--- src/rtl/ccs_pkg.sv ---
`default_nettype none
// ============================================================================
//  Module      : ccs_pkg
//  Description : Shared types and constants for the CCS (Count, Compare,
//                Skip) sequencer and its classification datapath.
//                - ccs_state_t : sequencer states IDLE/FETCH/EVAL/WB
//                - ccs_class_t : operand classes POS/PZERO/NEG/NZERO
//                - SKIP_*      : PC skip amount per operand class
//                - ONES_NEG_ZERO : all-ones pattern (ones-complement -0),
//                                  sliced to the datapath width by users
//  Revision    : 1.0 - initial release
// ============================================================================
package ccs_pkg;

    typedef enum logic [1:0] {
        ST_IDLE  = 2'd0,
        ST_FETCH = 2'd1,
        ST_EVAL  = 2'd2,
        ST_WB    = 2'd3
    } ccs_state_t;

    typedef enum logic [1:0] {
        CLS_POS   = 2'd0,
        CLS_PZERO = 2'd1,
        CLS_NEG   = 2'd2,
        CLS_NZERO = 2'd3
    } ccs_class_t;

    localparam int SKIP_W = 3;

    localparam logic [SKIP_W-1:0] SKIP_POS   = 3'd1;
    localparam logic [SKIP_W-1:0] SKIP_PZERO = 3'd2;
    localparam logic [SKIP_W-1:0] SKIP_NEG   = 3'd3;
    localparam logic [SKIP_W-1:0] SKIP_NZERO = 3'd4;

    // Wide enough for any practical datapath; users take the low DATA_W bits.
    localparam int ONES_MAX_W = 64;
    localparam logic [ONES_MAX_W-1:0] ONES_NEG_ZERO = '1;

endpackage : ccs_pkg
`default_nettype wire

--- src/rtl/ccs_classify.sv ---
`default_nettype none
// ============================================================================
//  Module      : ccs_classify
//  Description : Purely combinational CCS classifier. Splits a
//                ones-complement operand into class, skip amount and
//                diminished absolute value (|X| - 1, floored at 0).
//  Ports       : x    in  DATA_W  operand (sign in MSB)
//                cls  out 2       operand class
//                skip out SKIP_W  PC skip amount (1..4)
//                dabs out DATA_W  diminished absolute value
//  Revision    : 1.0 - initial release
// ============================================================================
module ccs_classify
    import ccs_pkg::*;
#(
    parameter int DATA_W = 16
) (
    input  logic [DATA_W-1:0] x,
    output ccs_class_t        cls,
    output logic [SKIP_W-1:0] skip,
    output logic [DATA_W-1:0] dabs
);

    localparam logic [DATA_W-1:0] NEG_ZERO = ONES_NEG_ZERO[DATA_W-1:0];
    localparam logic [DATA_W-1:0] ONE      = DATA_W'(1);

    // Both zeros are tested before the sign bit so that -0 (all ones) is
    // never treated as an ordinary negative number.
    always_comb begin
        cls  = CLS_POS;
        skip = SKIP_POS;
        dabs = x - ONE;
        if (x == '0) begin
            cls  = CLS_PZERO;
            skip = SKIP_PZERO;
            dabs = '0;
        end else if (x == NEG_ZERO) begin
            cls  = CLS_NZERO;
            skip = SKIP_NZERO;
            dabs = '0;
        end else if (x[DATA_W-1]) begin
            cls  = CLS_NEG;
            skip = SKIP_NEG;
            dabs = (~x) - ONE;
        end
    end

endmodule : ccs_classify
`default_nettype wire

--- src/rtl/ccs_sequencer.sv ---
`default_nettype none
// ============================================================================
//  Module      : ccs_sequencer
//  Description : Multi-cycle controller for the CCS instruction: fetches the
//                operand, classifies it, writes the diminished absolute value
//                to A and advances the PC by the class-dependent skip.
//  Ports       : clk, reset_n (sync, active-low)
//                start / operand_addr / pc_in   request from decoder
//                busy / done / error            status to decoder
//                mem_req / mem_addr / mem_ack / mem_rdata   memory read port
//                a_we / a_wdata, pc_we / pc_wdata          register writes
//  Revision    : 1.0 - initial release
// ============================================================================
module ccs_sequencer
    import ccs_pkg::*;
#(
    parameter int DATA_W  = 16,
    parameter int ADDR_W  = 12,
    parameter int PC_W    = 12,
    parameter int TIMEOUT = 15
) (
    input  logic              clk,
    input  logic              reset_n,
    input  logic              start,
    input  logic [ADDR_W-1:0] operand_addr,
    input  logic [PC_W-1:0]   pc_in,
    output logic              busy,
    output logic              done,
    output logic              error,
    output logic              mem_req,
    output logic [ADDR_W-1:0] mem_addr,
    input  logic              mem_ack,
    input  logic [DATA_W-1:0] mem_rdata,
    output logic              a_we,
    output logic [DATA_W-1:0] a_wdata,
    output logic              pc_we,
    output logic [PC_W-1:0]   pc_wdata
);

    localparam int               CNT_W    = $clog2(TIMEOUT + 1);
    localparam logic [CNT_W-1:0] CNT_LAST = CNT_W'(TIMEOUT);

    ccs_state_t        r_state;
    ccs_state_t        w_next;
    logic [ADDR_W-1:0] r_addr;
    logic [PC_W-1:0]   r_pc;
    logic [DATA_W-1:0] r_operand;
    logic [CNT_W-1:0]  r_cnt;
    ccs_class_t        r_cls;
    logic [SKIP_W-1:0] r_skip;
    logic [DATA_W-1:0] r_dabs;
    ccs_class_t        w_cls;
    logic [SKIP_W-1:0] w_skip;
    logic [DATA_W-1:0] w_dabs;
    logic              w_timeout;
    logic [PC_W-1:0]   w_pc_target;

    ccs_classify #(
        .DATA_W (DATA_W)
    ) u_classify (
        .x    (r_operand),
        .cls  (w_cls),
        .skip (w_skip),
        .dabs (w_dabs)
    );

    // An ack arriving in the last allowed cycle takes priority over timeout.
    assign w_timeout = (r_state == ST_FETCH) && !mem_ack && (r_cnt == CNT_LAST);

    // Fall-through keeps the PC as-is; other classes add skip-1 with wrap.
    assign w_pc_target = (r_cls == CLS_POS) ? r_pc
                                            : r_pc + PC_W'(r_skip) - PC_W'(1);

    // State register
    always_ff @(posedge clk) begin
        if (!reset_n) begin
            r_state <= ST_IDLE;
        end else begin
            r_state <= w_next;
        end
    end

    // Next-state logic
    always_comb begin
        w_next = r_state;
        case (r_state)
            ST_IDLE:  if (start) w_next = ST_FETCH;
            ST_FETCH: begin
                if (mem_ack)        w_next = ST_EVAL;
                else if (w_timeout) w_next = ST_IDLE;
            end
            ST_EVAL:  w_next = ST_WB;
            ST_WB:    w_next = ST_IDLE;
            default:  w_next = ST_IDLE;
        endcase
    end

    // Datapath registers
    always_ff @(posedge clk) begin
        if (!reset_n) begin
            r_addr    <= '0;
            r_pc      <= '0;
            r_operand <= '0;
            r_cnt     <= '0;
            r_cls     <= CLS_POS;
            r_skip    <= '0;
            r_dabs    <= '0;
        end else begin
            case (r_state)
                ST_IDLE: begin
                    if (start) begin
                        r_addr <= operand_addr;
                        r_pc   <= pc_in;
                        r_cnt  <= '0;
                    end
                end
                ST_FETCH: begin
                    if (mem_ack) begin
                        r_operand <= mem_rdata;
                    end else if (r_cnt != CNT_LAST) begin
                        r_cnt <= r_cnt + CNT_W'(1);
                    end
                end
                ST_EVAL: begin
                    r_cls  <= w_cls;
                    r_skip <= w_skip;
                    r_dabs <= w_dabs;
                end
                default: ;
            endcase
        end
    end

    // Output logic
    always_comb begin
        busy     = (r_state != ST_IDLE);
        mem_req  = (r_state == ST_FETCH);
        mem_addr = (r_state == ST_FETCH) ? r_addr : '0;
        error    = w_timeout;
        done     = (r_state == ST_WB);
        a_we     = (r_state == ST_WB);
        pc_we    = (r_state == ST_WB);
        a_wdata  = (r_state == ST_WB) ? r_dabs : '0;
        pc_wdata = (r_state == ST_WB) ? w_pc_target : '0;
    end

endmodule : ccs_sequencer
`default_nettype wire

--- config.mk ---
export PLATFORM = ihp-sg13g2
export DESIGN_NAME = ccs_sequencer
export DESIGN_NICKNAME = d
export VERILOG_FILES = /design/src/rtl/ccs_pkg.sv /design/src/rtl/ccs_classify.sv /design/src/rtl/ccs_sequencer.sv
export SDC_FILE = /design/constraint.sdc
export NUM_CORES = 1
export LEC_CHECK = 0
export ABC_AREA = 1
export CAP_MARGIN = 10
export CORE_AREA = 18 18 140 155
export DETAILED_ROUTE_END_ITERATION = 8
export DIE_AREA = 0 0 158 173
export DONT_BUFFER_PORTS = 1
export SETUP_SLACK_MARGIN = 0.3
export SLEW_MARGIN = 20
export SYNTH_ARGS = -nofsm -noshare
export SYNTH_HDL_FRONTEND = slang
export SYNTH_SLANG_ARGS = --single-unit
--- constraint.sdc ---
create_clock -name clk -period 4.3 [get_ports clk]
set_input_delay 0.215 -clock clk [delete_from_list [all_inputs] [get_ports clk]]
set_output_delay 0.215 -clock clk [all_outputs]
set_load 0.005 [all_outputs]
--- ihp-sg13g2_excerpts/config.mk ---
# Excerpt of ihp-sg13g2/config.mk
# The design's config.mk overrides what is set with ?=.
export DONT_USE_CELLS += \
sg13g2_lgcp_1 \
sg13g2_sighold \
sg13g2_slgcp_1 \
sg13g2_dfrbp_2
export IO_PLACER_V ?= Metal2
export IO_PLACER_H ?= Metal3
export CORE_MARGIN ?= 17.5
export PLACE_DENSITY ?= 0.65
export MIN_ROUTING_LAYER    ?= Metal2
export MAX_ROUTING_LAYER    ?= Metal5
--- ihp-sg13g2_excerpts/tech.lef ---
# Excerpt of ihp-sg13g2/lef/sg13g2_tech.lef
LAYER Metal1
  TYPE ROUTING ;
  DIRECTION HORIZONTAL ;
  PITCH 0.42 ;
  WIDTH 0.16 ;
END Metal1
LAYER Metal2
  TYPE ROUTING ;
  DIRECTION VERTICAL ;
  PITCH 0.48 ;
  WIDTH 0.20 ;
END Metal2
LAYER Metal3
  TYPE ROUTING ;
  DIRECTION HORIZONTAL ;
  PITCH 0.42 ;
  WIDTH 0.20 ;
END Metal3
LAYER Metal4
  TYPE ROUTING ;
  DIRECTION VERTICAL ;
  PITCH 0.48 ;
  WIDTH 0.20 ;
END Metal4
LAYER Metal5
  TYPE ROUTING ;
  DIRECTION HORIZONTAL ;
  PITCH 0.42 ;
  WIDTH 0.20 ;
END Metal5
# Excerpt of ihp-sg13g2/lef/sg13g2_stdcell.lef
SITE CoreSite
  CLASS CORE ;
  SIZE 0.48 BY 3.78 ;
END CoreSite
--- ihp-sg13g2_excerpts/setRC.tcl ---
# Excerpt of ihp-sg13g2/setRC.tcl
# Resistance in kohm and capacitance in pF, per um of wire. Final timing uses extracted values instead.
set_layer_rc -layer Metal2 -resistance 2.53519E-03 -capacitance 1.69121E-04
set_layer_rc -layer Metal3 -resistance 1.54329E-03 -capacitance 1.82832E-04
set_layer_rc -layer Metal4 -resistance 6.31424E-04 -capacitance 1.66454E-04
set_layer_rc -layer Metal5 -resistance 6.84051E-04 -capacitance 8.57431E-05
set_wire_rc -signal -resistance 2.07259E-03 -capacitance 1.73072E-04
set_wire_rc -clock -resistance 2.48603E-03 -capacitance 1.44812E-04
--- ihp-sg13g2_excerpts/cells.lib ---
/* Excerpt of the cell library that the flow read, with its values unchanged. It holds, for a
   selection of cell families, the type with the most total area after synthesis of the first run.
   It also covers part of the worst setup path after layout of the first run. Delay tables are given
   for some arcs of that path, cut to the rows and columns near its slews and loads. The other
   tables are samples, cut to their first index points. Everything else is left out. */
/* ihp-sg13g2/lib/sg13g2_stdcell_typ_1p20V_25C.lib */
library (sg13g2_stdcell_typ_1p20V_25C) {
  delay_model : table_lookup;
  capacitive_load_unit (1,pf);
  leakage_power_unit : "1pW";
  time_unit : "1ns";
  voltage_unit : "1V";
  nom_temperature : 25;
  nom_voltage : 1.2;
  operating_conditions (sg13g2_stdcell_typ_1p20V_25C) {
    process : 1;
    temperature : 25;
    voltage : 1.2;
  }
  power_lut_template (POWER_7x7ds1) {
    variable_1 : input_transition_time;
    variable_2 : total_output_net_capacitance;
  }
  lu_table_template (TIMING_DELAY_7x7ds1) {
    variable_1 : input_net_transition;
    variable_2 : total_output_net_capacitance;
  }
  power_lut_template (passive_POWER_7x1ds1) {
    variable_1 : input_transition_time;
  }
  cell (sg13g2_a21oi_1) {
    area : 9.072;
    cell_leakage_power : 114.477;
    pin (Y) {
      direction : "output";
      function : "!((A1*A2)+B1)";
      internal_power () {
        related_pin : "B1";
        rise_power (POWER_7x7ds1) {
          index_1 ("0.0186, 0.0966");
          index_2 ("0.001, 0.0234");
          values ( \
            "0.00220478, 0.00264468", \
            "0.00214634, 0.00240001" \
          );
        }
      }
    }
    pin (A1) {
      direction : "input";
      capacitance : 0.00301392;
      rise_capacitance : 0.00298592;
      fall_capacitance : 0.00304192;
    }
    pin (A2) {
      direction : "input";
      capacitance : 0.00304949;
      rise_capacitance : 0.00309582;
      fall_capacitance : 0.00300316;
    }
    pin (B1) {
      direction : "input";
      capacitance : 0.00287829;
      rise_capacitance : 0.0029488;
      fall_capacitance : 0.00280779;
    }
  }
  cell (sg13g2_a21oi_2) {
    area : 14.5152;
    pin (Y) {
      direction : "output";
      function : "!((A1*A2)+B1)";
      timing () {
        related_pin : "A1";
        timing_sense : negative_unate;
        timing_type : combinational;
        cell_fall (TIMING_DELAY_7x7ds1) {
          index_1 ("0.0186, 0.0966, 0.174");
          index_2 ("0.001, 0.0468");
          values ( \
            "0.0360945, 0.133629", \
            "0.0637239, 0.17566", \
            "0.0806653, 0.212489" \
          );
        }
      }
    }
    pin (A1) {
      direction : "input";
      capacitance : 0.00581304;
      rise_capacitance : 0.00575811;
      fall_capacitance : 0.00586796;
    }
    pin (A2) {
      direction : "input";
      capacitance : 0.00608028;
      rise_capacitance : 0.00617136;
      fall_capacitance : 0.0059892;
    }
    pin (B1) {
      direction : "input";
      capacitance : 0.00564011;
      rise_capacitance : 0.00578165;
      fall_capacitance : 0.00549856;
    }
  }
  cell (sg13g2_dfrbpq_1) {
    area : 48.9888;
    cell_leakage_power : 510.516;
    pin (Q) {
      direction : "output";
      function : "IQ";
    }
    pin (CLK) {
      direction : "input";
      capacitance : 0.00276968;
      rise_capacitance : 0.00296935;
      fall_capacitance : 0.00253673;
      internal_power () {
        rise_power (passive_POWER_7x1ds1) {
          index_1 ("0.0186, 0.0966");
          values ( \
            "0.0110468, 0.0106605" \
          );
        }
      }
    }
    pin (D) {
      direction : "input";
      capacitance : 0.00141962;
      rise_capacitance : 0.00140953;
      fall_capacitance : 0.00142972;
    }
    pin (RESET_B) {
      direction : "input";
      capacitance : 0.00508666;
      rise_capacitance : 0.00509659;
      fall_capacitance : 0.00507838;
    }
    ff (IQ,IQN) {
      clear : "RESET_B'";
      clocked_on : "CLK";
      next_state : "D";
    }
  }
  cell (sg13g2_nand4_1) {
    area : 10.8864;
    pin (Y) {
      direction : "output";
      function : "!(A*B*C*D)";
      timing () {
        related_pin : "B";
        timing_sense : negative_unate;
        timing_type : combinational;
        cell_fall (TIMING_DELAY_7x7ds1) {
          index_1 ("0.0966, 0.174, 0.3294, 0.6408");
          index_2 ("0.001, 0.0234");
          values ( \
            "0.0971045, 0.281225", \
            "0.115536, 0.311595", \
            "0.142168, 0.366828", \
            "0.179651, 0.458491" \
          );
        }
      }
    }
    pin (A) {
      direction : "input";
      capacitance : 0.00287103;
      rise_capacitance : 0.00290247;
      fall_capacitance : 0.00283958;
    }
    pin (B) {
      direction : "input";
      capacitance : 0.00301034;
      rise_capacitance : 0.00310698;
      fall_capacitance : 0.00291369;
    }
    pin (C) {
      direction : "input";
      capacitance : 0.00302907;
      rise_capacitance : 0.00313842;
      fall_capacitance : 0.00291972;
    }
    pin (D) {
      direction : "input";
      capacitance : 0.00299934;
      rise_capacitance : 0.00312127;
      fall_capacitance : 0.00287742;
    }
  }
  cell (sg13g2_nor2_1) {
    area : 7.2576;
    pin (Y) {
      direction : "output";
      function : "!(A+B)";
      timing () {
        related_pin : "B";
        timing_sense : negative_unate;
        timing_type : combinational;
        cell_rise (TIMING_DELAY_7x7ds1) {
          index_1 ("0.174, 0.3294, 0.6408");
          index_2 ("0.001, 0.0234");
          values ( \
            "0.0706742, 0.236449", \
            "0.0875366, 0.294866", \
            "0.110238, 0.382659" \
          );
        }
      }
    }
    pin (A) {
      direction : "input";
      capacitance : 0.00304068;
      rise_capacitance : 0.00301218;
      fall_capacitance : 0.00306918;
    }
    pin (B) {
      direction : "input";
      capacitance : 0.00291906;
      rise_capacitance : 0.00299277;
      fall_capacitance : 0.00284534;
    }
  }
  cell (sg13g2_o21ai_1) {
    area : 9.072;
    cell_leakage_power : 126.64;
    pin (Y) {
      direction : "output";
      function : "!((A1+A2)*B1)";
    }
    pin (A1) {
      direction : "input";
      capacitance : 0.00337155;
      rise_capacitance : 0.00346418;
      fall_capacitance : 0.00327892;
    }
    pin (A2) {
      direction : "input";
      capacitance : 0.0033406;
      rise_capacitance : 0.00352754;
      fall_capacitance : 0.00315366;
    }
    pin (B1) {
      direction : "input";
      capacitance : 0.00320963;
      rise_capacitance : 0.00329962;
      fall_capacitance : 0.00311964;
    }
  }
  cell (sg13g2_xnor2_1) {
    area : 14.5152;
    pin (Y) {
      direction : "output";
      function : "!(A^B)";
      timing () {
        related_pin : "A";
        timing_sense : non_unate;
        timing_type : combinational;
        cell_rise (TIMING_DELAY_7x7ds1) {
          index_1 ("0.174, 0.3294");
          index_2 ("0.0234, 0.039, 0.0648");
          values ( \
            "0.246367, 0.337443, 0.486359", \
            "0.295512, 0.392438, 0.544284" \
          );
        }
      }
    }
    pin (A) {
      direction : "input";
      capacitance : 0.00562179;
      rise_capacitance : 0.00565498;
      fall_capacitance : 0.0055886;
    }
    pin (B) {
      direction : "input";
      capacitance : 0.00508831;
      rise_capacitance : 0.00510961;
      fall_capacitance : 0.00506701;
    }
  }
}
==> Use of the excerpt's cells after synthesis of the first run <==
{ "synth_cells_by_type": {"columns": ["cell", "n", "area_um2"], "rows": [
  ["dfrbpq_1", 66, 3233.3],
  ["a21oi_1", 74, 671.3],
  ["o21ai_1", 71, 644.1],
  ["xnor2_1", 25, 362.9],
  ["nor2_1", 48, 348.4],
  ["nand4_1", 4, 43.5],
  ["a21oi_2", 1, 14.5],
  ["other types (19)", 219, 1720.1],
  ["all cells", 508, 7038.1]
]} }

==> Cell delays on the worst setup path of the routed design of the first run <==
Loads are pin plus wire capacitance. Wire resistance can move a delay away from a plain table lookup.
{ "layout_path_start": {"path_type": "register to register", "launch_clk_at_ns": 0.3339} }
{ "layout_path_arcs": {"columns": ["cell", "pins", "edge_in_out", "input_wire_delay_ns", "in_slew_ns", "output_load_pF", "arc_delay_ns", "out_arrival_ns"], "rows": [
  ["dfrbpq_1", "CLK->Q", "rise->rise", 0.0000, 0.0326, 0.0150, 0.2037, 0.5377],
  ["buf_1", "A->X", "rise->rise", 0.0001, 0.0691, 0.0498, 0.2105, 0.7482],
  ["xnor2_1", "A->Y", "rise->rise", 0.0007, 0.2075, 0.0234, 0.2569, 1.0058],
  ["nand4_1", "B->Y", "rise->fall", 0.0003, 0.2249, 0.0151, 0.2534, 1.2594],
  ["nor3_2", "C->Y", "fall->rise", 0.0002, 0.2113, 0.0215, 0.1957, 1.4553],
  ["nand4_1", "A->Y", "rise->fall", 0.0002, 0.1849, 0.0133, 0.2149, 1.6704],
  ["nor2_1", "B->Y", "fall->rise", 0.0001, 0.1918, 0.0125, 0.1600, 1.8305],
  ["nand3_1", "A->Y", "rise->fall", 0.0001, 0.1419, 0.0033, 0.0955, 1.9261],
  ["nand2_1", "A->Y", "fall->rise", 0.0000, 0.0720, 0.0060, 0.0547, 1.9808],
  ["nand2_1", "A->Y", "rise->fall", 0.0001, 0.0497, 0.0065, 0.0640, 2.0449],
  ["nand2_2", "A->Y", "fall->rise", 0.0001, 0.0520, 0.0064, 0.0374, 2.0823],
  ["a21oi_2", "A1->Y", "rise->fall", 0.0001, 0.0438, 0.0026, 0.0486, 2.1309]
]} }
{ "layout_capture": {"arrival_time_ns": 2.1310, "t_required_ns": 4.5159, "slack_ns": 2.3850} }

==> results of run 1 <==
worst max-delay path: stages, from the launching register on:
cell      delay, ns
dfrbpq_1       0.20
buf_1          0.21
xnor2_1        0.26
nand4_1        0.25
nor3_2         0.20
nand4_1        0.21
nor2_1         0.16
nand3_1        0.10
nand2_1        0.05
nand2_1        0.06
nand2_2        0.04
a21oi_2        0.05
final cells by class:
cell class,instances,area (um^2)
clock inverters,14,76.2
clock buffers,17,392
flip-flops and latches,66,3230
repair buffers,42,405
fillers,1012,8380
tie cells,67,486
multi-input cells,341,3160
inverters,71,388
how the worst min path moves through the flow:
stage                           startpoint                   endpoint  slack (ns)  depth (start not counted)
detailed placement  r_addr[2]$_SDFFE_PN0P_     r_addr[2]$_SDFFE_PN0P_        0.28                          2
CTS                           mem_rdata[7]  r_operand[7]$_SDFFE_PN0P_        0.01                          2
finish                        mem_rdata[4]  r_operand[4]$_SDFFE_PN0P_        0.02                          2
global route                      pc_in[0]       r_pc[0]$_SDFFE_PN0P_      0.0009                          2
global placement    r_addr[2]$_SDFFE_PN0P_     r_addr[2]$_SDFFE_PN0P_        0.28                          2
floorplan            r_cnt[3]$_SDFFE_PN0P_      r_cnt[3]$_SDFFE_PN0P_        0.26                          2
metal layers:
metal | vias up | wire [um] | part of all wire, % | track usage (%)
Metal1 | 1844 | - | - | -
Metal4 | 2 | 188 | 1.4 | 0
Metal5 | - | 7 | 0.050 | 0
Metal3 | 38 | 5510 | 40 | 9.91
Metal2 | 1475 | 8220 | 59 | 18.5
kinds of logic after synthesis:
kind of cell | count (synthesis) | synth area share (%)
compound gates | 148 | 19.3
xor+xnor | 35 | 7.22
buf+inv | 99 | 8.95
flops | 66 | 45.9
other cells | 2 | 0.206
simple gates | 158 | 18.4
cells in the mapped netlist (all sizes together):
cell,instances
a221oi,2
nand3b,1
inv,71
and2,1
nor2b,17
nor3,10
tiehi,1
tielo,1
buf,28
a21oi,75
nand2,55
nand3,11
nor2,48
and3,1
xor2,10
nor4,6
o21ai,71
dfrbpq,66
nand2b,4
xnor2,25
nand4,4
report_power, final:
part | switching (W) | internal [W]
registers | 0.0000179 | 0.000882
logic | 0.000134 | 0.0000793
clock network | 0.000178 | 0.000290
registers in the layout, indices dropped and copies added, names as in the netlist:
register   flops
r_state        2
r_cnt          4
r_pc          12
r_addr        12
r_operand     16
r_skip         3
r_cls          2
r_dabs        15
metrics by stage:
stage | util (%) | instance area (um^2) | power (W) | hold slack (ns)
2_1_floorplan | - | 7510 | 0.00107 | 0.265
3_3_place_gp | 45.1 | 7450 | 0.00110 | 0.281
3_5_place_dp | 45.1 | 7450 | 0.00111 | 0.284
4_1_cts | 48.4 | 8000 | 0.00159 | 0.0112
5_1_grt | 49.3 | 8140 | 0.00166 | 0.000892
6_report | 49.3 | 8140 | 0.00158 | 0.0234
timing repair:
item	CTS	global route
hold buffers	5	6
setup buffers	0	0
endpoints found under the hold margin	39	6
==> metrics.txt, run 1 <==
fin crit share 44.5%; Bufs on Longest Clock Path 2; Reg2Reg Setup Slack 2.38 ns; n_taps 0; Clk Latency, worst-skew pair 0.34 ns; sequential area share after synthesis 45.9%; failing checks max-fanout violations; leading area contributor after synthesis dfrbpq_1; status complete, but fails checks; worst slew pin tran 0.272 ns; post-synth cell types 26; crit path time final 1.92 ns; Vias 3,359; aggregate global-route resource usage 6.91%; R2R depth 11; # diodes 0; Final WS setup 2.38 ns; reg2reg start r_operand[15]$_SDFFE_PN0P_; H-Tree Depth 4; first-pass GRT wire length 21,200 um; Reg clk slew, reported paths 0.03 ns; Die Wd 158 um; vias per cell 5.44; root buffer cell buf_4; RSZ-0062 raised after global routing false; commonest non-fill, non-tap cell in the layout inv_1; Arrival @ worst endpoint 2.13 ns; row cnt 36; worst hold path class input port to flip-flop; CTS tree done; Leakage 551 nW; critical-path maximum fanout 8; Final Wtd Congestion 0.501; startpoint class of the critical path flip-flop; DRT iter0 DRCs 205; grt total ovfl 0; CORE AREA 16,500 um^2; I/O pins 90; power density over the cells 194 nW/um^2; DR pass1 iterations 4; fraction of layout cells with a size suffix above 1 3.72%; final count of negative-setup-slack endpoints 0; synthesized area per cell 13.9 um^2; Slew Limit Headroom 89.1%; vias in the first global route 3,256; Worst setup EP type flip-flop; die area 27,300 um^2; CP endpoint r_dabs[13]$_SDFFE_PN0P_; max-fanout violation count 1; clock sinks 66; final layout net count 650; Setup crit start r_operand[15]$_SDFFE_PN0P_; Final Hold Vio Count 0; Yosys reg bits 66; Placement Setup Slack 2.40 ns; Max Fclk 522 MHz; synthesized area 7040 um^2; final non-filler cell total 618; port bufs 0; most frequent cells in the layout inv_1 (84), a21oi_1 (74), o21ai_1 (71), dfrbpq_1 (66), tiehi (66); drt wl/cell 22.5 um; Area Growth Syn to Fin 15.7%; post-DP HPWL 10,900 um; Synth warnings 1; total CTS buffers 17; max_cap viols 0; Die Y 173 um; Final ANT Viol Nets 0; drt total wl 13,900 um; type of the worst setup path flip-flop to flip-flop; Initial Utilization 42.6%; synth top area cells dfrbpq_1 (46%), a21oi_1 (9.5%), o21ai_1 (9.2%); clk_skew 0.00429 ns; cell count after placement 570; Synth Instances 508; largest net degree at the start of global routing 39; CTS resizes 0; Max VDD drop 4180 uV; Final TNS setup 0 ns; CP Data Required Time 4.52 ns; drt drc 0; post-synth top area share 45.9%; initial antenna violation count 0; Pins Over Slew Limit 0; R2R Path End r_dabs[13]$_SDFFE_PN0P_
Note: power is estimated with default switching activity, not from simulation.
==> inputs of run 2 (changes only) <==
- clock period: 4.3 -> 1.7 ns (I/O delays scaled with it)
==> metrics.txt, run 2 (synthesis results as in run 1) <==
Reg2Reg Setup Slack 0.29 ns (was 2.38 ns); Vias 3,768 (was 3,359); Slew Limit Headroom 91.5% (was 89.1%); CTS tree done (unchanged); Max VDD drop 6330 uV (was 4180 uV); Top Registers r_operand: 16 flops, r_dabs: 15 flops (unchanged); Reg clk slew, reported paths 0.03 ns (about the same); drt total wl 15,300 um (was 13,900 um); clock sinks 66 (unchanged); critical-path maximum fanout 3 (was 8); Worst setup EP type primary output (was flip-flop); cell count after placement 575 (was 570); final core utilization 56.0% (was 49.3%); status complete, but fails checks (unchanged); final non-filler cell total 698 (was 618); Pins Over Slew Limit 0 (unchanged); CP Data Required Time 1.62 ns (was 4.52 ns); drt drc 0 (unchanged); worst hold path class input port to flip-flop (unchanged); startpoint class of the critical path flip-flop (unchanged); crit path time final 1.74 ns; Final ANT Viol Nets 0 (unchanged); Die Y 173 um (unchanged); Final WS setup -0.0364 ns (was 2.38 ns); aggregate global-route resource usage 7.50% (was 6.91%); fillcell total 920 (was 1,012); grt total ovfl 0 (unchanged); worst slew pin tran 0.212 ns (was 0.272 ns); worst hold endpoint r_pc[0]$_SDFFE_PN0P_ (was r_operand[4]$_SDFFE_PN0P_); final count of negative-setup-slack endpoints 3 (was 0); Area Growth Syn to Fin 31.6% (was 15.7%); Leakage 506 nW (was 551 nW); fraction of layout cells with a size suffix above 1 12.0% (was 3.72%); Final Wtd Congestion 0.487 (was 0.501); root buffer cell buf_4 (unchanged); Multi-input gate area 3330 um^2 (was 3160 um^2); Die Wd 158 um (unchanged); type of the worst setup path flip-flop to primary output (was flip-flop to flip-flop); hold_sp start (was mem_rdata[4]); R2R depth 11 (unchanged); R2R Path End r_dabs[12]$_SDFFE_PN0P_ (was r_dabs[13]$_SDFFE_PN0P_); max-fanout violation count 1 (unchanged); Final Hold Slack -0.00769 ns (was 0.0234 ns); Arrival @ worst endpoint 1.65 ns (was 2.13 ns); Initial Utilization 42.6% (unchanged); vias in the first global route 3,603 (was 3,256); CORE AREA 16,500 um^2 (unchanged); die area 27,300 um^2 (unchanged); port bufs 0 (unchanged); Clk Latency, worst-skew pair 0.34 ns (about the same); clk_skew 0.00354 ns (was 0.00429 ns); Largest Register r_operand (unchanged); max_cap viols 0 (unchanged); Final Hold Vio Count 1 (was 0); n_taps 0 (unchanged); drt wl/cell 21.9 um (was 22.5 um); most frequent cells in the layout inv_1 (81), o21ai_1 (71), a21oi_1 (66), tiehi (66), buf_1 (63) (was inv_1 (84), a21oi_1 (74), o21ai_1 (71), dfrbpq_1 (66), tiehi (66)); Placement Setup Slack 0.136 ns (was 2.40 ns); # diodes 0 (unchanged); reg2reg start r_operand[15]$_SDFFE_PN0P_ (unchanged); DRT iter0 DRCs 236 (was 205); failing checks negative hold slack, max-fanout violations, negative setup slack (was max-fanout violations); fin crit share 102%; Max Fclk 576 MHz; power density over the cells 457 nW/um^2 (was 194 nW/um^2); row cnt 36 (unchanged); vias per cell 5.40 (was 5.44); H-Tree Depth 4 (unchanged); I/O pins 90 (unchanged); RSZ-0062 raised after global routing true (was false); initial antenna violation count 0 (unchanged); Bufs on Longest Clock Path 2 (unchanged); worst hold stages 2 (unchanged); largest net degree at the start of global routing 47 (was 39); final layout net count 730 (was 650); post-DP HPWL 10,700 um (was 10,900 um); max reg flops 16 (unchanged); Reg area 3240 um^2 (was 3230 um^2); DR pass1 iterations 4 (unchanged); total CTS buffers 17 (unchanged); commonest non-fill, non-tap cell in the layout inv_1 (unchanged); first-pass GRT wire length 23,200 um (was 21,200 um)
-- run 2: changes by cell type in the layout (fill, tap and decap cells not counted), sizes merged --
cell and delta:
buf +48, dlygate4sd3 +32
-- run 2: where the power goes --
group	total (W)	switching [W]	internal, W
Clock	0.00120	0.000467	0.000734
Sequential	0.00228	0.0000472	0.00223
Combinational	0.000751	0.000425	0.000326
-- run 2: through the flow --
stage	hold WS [ns]	setup TNS [ns]	instance area (um^2)	total power [W]
floorplan	0.185	0	7510	0.00271
global placement	0.190	0	7490	0.00280
detailed placement	0.191	0	7490	0.00281
CTS	0.00368	0	9000	0.00420
global route	0.00615	-0.817	9260	0.00443
finish	-0.00769	-0.0409	9260	0.00423
-- run 2: layout make-up --
| class | count | area share (%) |
|---|---|---|
| multi-input combinational | 341 | 36.0 |
| sequential | 66 | 35.0 |
| timing repair buffer | 122 | 14.4 |
| tie | 67 | 5.25 |
| inverter | 71 | 4.33 |
| clock buffer | 17 | 4.23 |
| clock inverter | 14 | 0.823 |
-- run 2: worst max path at each step --
stage | start | to | slack [ns]
after floorplan | r_operand[15]$_SDFFE_PN0P_ | r_dabs[13]$_SDFFE_PN0P_ | 0.23
after global placement | r_operand[15]$_SDFFE_PN0P_ | r_dabs[13]$_SDFFE_PN0P_ | 0.19
after detailed placement | r_operand[15]$_SDFFE_PN0P_ | r_dabs[13]$_SDFFE_PN0P_ | 0.14
after CTS | r_skip[2]$_SDFFE_PN0P_ | pc_wdata[8] | 0.03
after global routing | r_skip[2]$_SDFFE_PN0P_ | pc_wdata[2] | -0.16
final | r_pc[1]$_SDFFE_PN0P_ | pc_wdata[2] | -0.04
-- run 2: worst max-delay path: stages (launching register included) --
cell	delay (ns)
dfrbpq_2	0.19
inv_2	0.03
nand2b_1	0.08
xnor2_1	0.12
buf_1	0.08
buf_1	0.06
buf_1	0.06
buf_1	0.07
buf_1	0.07
buf_2	0.08
buf_2	0.07
buf_2	0.07
buf_2	0.07
buf_2	0.07
xnor2_1	0.10
a21oi_2	0.09
-- run 2: timing repair --
item | 4_1_cts | 5_1_grt
resized for setup | 33 | 29
endpoints found under the setup margin | 20 | 31
pin swaps | 16 | 18
setup buffers | 30 | 11
hold buffers | 43 | 0
endpoints found under the hold margin | 49 | 0
-- run 2: per-layer routing --
layer	track usage (%)	up-vias	wire [um]	share of wire, %
Metal3	9.74	101	5470	36
Metal2	21.3	1659	8980	59
Metal1	-	2004	-	-
Metal5	0	-	30	0.20
Metal4	0	4	822	5.4
==> inputs of run 3 (changes only) <==
- SLEW_MARGIN: 20 -> not set
- TNS_END_PERCENT: not set -> 50
==> metrics.txt, run 3 (synthesis results as in run 1) <==
largest net degree at the start of global routing 47 (unchanged); Bufs and invs on worst path 11 (unchanged); Bufs on Longest Clock Path 2 (unchanged); Largest Register r_operand (unchanged); R2R depth 11 (unchanged); R2R Path End r_dabs[13]$_SDFFE_PN0P_ (was r_dabs[12]$_SDFFE_PN0P_); NetSw 0.000935 W (was 0.000939 W); initial antenna violation count 0 (unchanged); Slew Limit Headroom 90.2% (was 91.5%); Top Registers r_operand: 16 flops, r_dabs: 15 flops (unchanged); aggregate global-route resource usage 7.50% (about the same); drt wl/cell 22.0 um (was 21.9 um); n_taps 0 (unchanged); max_cap viols 0 (unchanged); Final Hold Vio Count 0 (was 1); fraction of layout cells with a size suffix above 1 11.8% (was 12.0%); DRT iter0 DRCs 214 (was 236); Initial Utilization 42.6% (unchanged); Max Fclk 577 MHz (was 576 MHz); drt drc 0 (unchanged); Final WS setup -0.0335 ns (was -0.0364 ns); Final Wtd Congestion 0.487 (unchanged); Final TNS setup -0.0335 ns (was -0.0409 ns); Max VDD drop 6250 uV (was 6330 uV); Leakage 508 nW (was 506 nW); Worst path slowest cell dfrbpq_2 (unchanged); Final ANT Viol Nets 0 (unchanged); power density over the cells 458 nW/um^2 (was 457 nW/um^2); die area 27,300 um^2 (unchanged); most frequent cells in the layout inv_1 (81), o21ai_1 (71), a21oi_1 (67), tiehi (66) (was inv_1 (81), o21ai_1 (71), a21oi_1 (66), tiehi (66), buf_1 (63)); clock share of power 28.4% (about the same); Metal4 wire length 553 um (was 822 um); Pins Over Slew Limit 0 (unchanged); fillcell total 923 (was 920); P_int 0.00329 W (about the same); CP Cell Sequence inv_2 -> nand2b_1 -> xnor2_1 -> buf_1 -> buf_1 -> buf_1 -> buf_1 -> buf_1 -> buf_2 -> buf_2 -> buf_2 -> buf_2 -> buf_2 -> xnor2_1 -> a21oi_2 (unchanged); port bufs 0 (unchanged); max-fanout violation count 1 (unchanged); status complete, but fails checks (unchanged); slowest stage delay, CP 0.19 ns (about the same); Clk Latency, worst-skew pair 0.34 ns (about the same); worst hold path class input port to flip-flop (unchanged); crit path time final 1.73 ns (was 1.74 ns); critical path's top delay family buffers and inverters (unchanged); Reg clk slew, reported paths 0.03 ns (about the same); Vias 3,730 (was 3,768); CP Data Required Time 1.62 ns (about the same); Die Y 173 um (unchanged); vias in the first global route 3,604 (was 3,603); failing checks max-fanout violations, negative setup slack (was negative hold slack, max-fanout violations, negative setup slack); Worst setup EP type primary output (unchanged); H-Tree Depth 4 (unchanged); total CTS buffers 17 (unchanged); fin crit share 102% (about the same); Switching Share 22.1% (was 22.2%); Combinational Power Share 17.6% (was 17.7%); Reg2Reg Setup Slack 0.27 ns (was 0.29 ns); worst hold endpoint r_pc[0]$_SDFFE_PN0P_ (unchanged); Metal2 wire length 9230 um (was 8980 um); post-DP HPWL 10,700 um (unchanged); CORE AREA 16,500 um^2 (unchanged); Die Wd 158 um (unchanged); reg2reg start r_operand[15]$_SDFFE_PN0P_ (unchanged); sequential share of power 54.0% (was 53.9%); RSZ-0062 raised after global routing true (unchanged); hold_sp start (unchanged); vias per cell 5.37 (was 5.40); Area Growth Syn to Fin 31.1% (was 31.6%); drt total wl 15,200 um (was 15,300 um); row cnt 36 (unchanged); DR pass1 iterations 5 (was 4); worst slew pin tran 0.246 ns (was 0.212 ns); # diodes 0 (unchanged); commonest non-fill, non-tap cell in the layout inv_1 (unchanged); grt total ovfl 0 (unchanged); max reg flops 16 (unchanged); I/O pins 90 (unchanged); final count of negative-setup-slack endpoints 1 (was 3); clock sinks 66 (unchanged); Final Hold Slack 0.0197 ns (was -0.00769 ns); critical-path maximum fanout 3 (unchanged); final core utilization 55.8% (was 56.0%); DR WL Metal3 5460 um (was 5470 um); final layout net count 726 (was 730); type of the worst setup path flip-flop to primary output (unchanged); root buffer cell buf_4 (unchanged); Arrival @ worst endpoint 1.65 ns (about the same); CTS tree done (unchanged); worst hold stages 2 (unchanged); startpoint class of the critical path flip-flop (unchanged); clk_skew 0.00578 ns (was 0.00354 ns); first-pass GRT wire length 23,200 um (about the same)
==> run 3: cell count changes in the layout (fill, tap and decap cells not counted), sizes merged <==
| cell | delta |
|---|---|
| buf | -4 |
==> run 3: worst max-delay path by stage <==
stage	startpoint	end	slack, ns	cells after the start
finish	r_pc[1]$_SDFFE_PN0P_	pc_wdata[2]	-0.03	15
global route	r_skip[2]$_SDFFE_PN0P_	pc_wdata[2]	-0.16	14
CTS	r_skip[2]$_SDFFE_PN0P_	pc_wdata[8]	0.03	10
detailed placement	r_operand[15]$_SDFFE_PN0P_	r_dabs[13]$_SDFFE_PN0P_	0.14	10
global placement	r_operand[15]$_SDFFE_PN0P_	r_dabs[13]$_SDFFE_PN0P_	0.19	9
floorplan	r_operand[15]$_SDFFE_PN0P_	r_dabs[13]$_SDFFE_PN0P_	0.23	10
==> run 3: power by group through the flow <==
stage | Sequential, W | Combinational (W) | Clock (W)
6_report | 0.00228 | 0.000741 | 0.00120
5_1_grt | 0.00229 | 0.000823 | 0.00131
4_1_cts | 0.00228 | 0.000675 | 0.00124
3_5_place_dp | 0.00230 | 0.000513 | 0
3_3_place_gp | 0.00230 | 0.000499 | 0
2_1_floorplan | 0.00229 | 0.000429 | 0
==> run 3: cell type report <==
class | instances | area, um^2 | share of cell area [%]
clock inverters | 14 | 76.2 | 0.826
flip-flops and latches | 66 | 3240 | 35.2
multi-input cells | 341 | 3330 | 36.1
tie cells | 67 | 486 | 5.27
repair buffers | 118 | 1300 | 14.1
clock buffers | 17 | 392 | 4.25
inverters | 71 | 401 | 4.35
==> run 3: per-layer routing <==
metal   part of all wire, %  vias up  global-route usage, %
Metal5                    0        -                      0
Metal4                  3.6        0                      0
Metal3                   36       98                   9.74
Metal2                   61     1638                   21.3
Metal1                    -     1994                      -
==> run 3: repair_timing <==
action / 4_1_cts / 5_1_grt
pin swaps: 15 / 17
hold buffers: 43 / 0
endpoints found under the setup margin: 20 / 38
setup buffers: 30 / 7
hold endpoints to repair: 49 / 0
resized for setup: 28 / 33
==> run 3: metrics by stage <==
stage	std cells	setup WS, ns	power [W]	area, um^2
5_1_grt	694	-0.161	0.00442	9230
6_report	694	-0.0335	0.00422	9230
2_1_floorplan	573	0.229	0.00271	7510
3_5_place_dp	575	0.136	0.00281	7490
3_3_place_gp	575	0.195	0.00280	7490
4_1_cts	679	0.0321	0.00419	8980
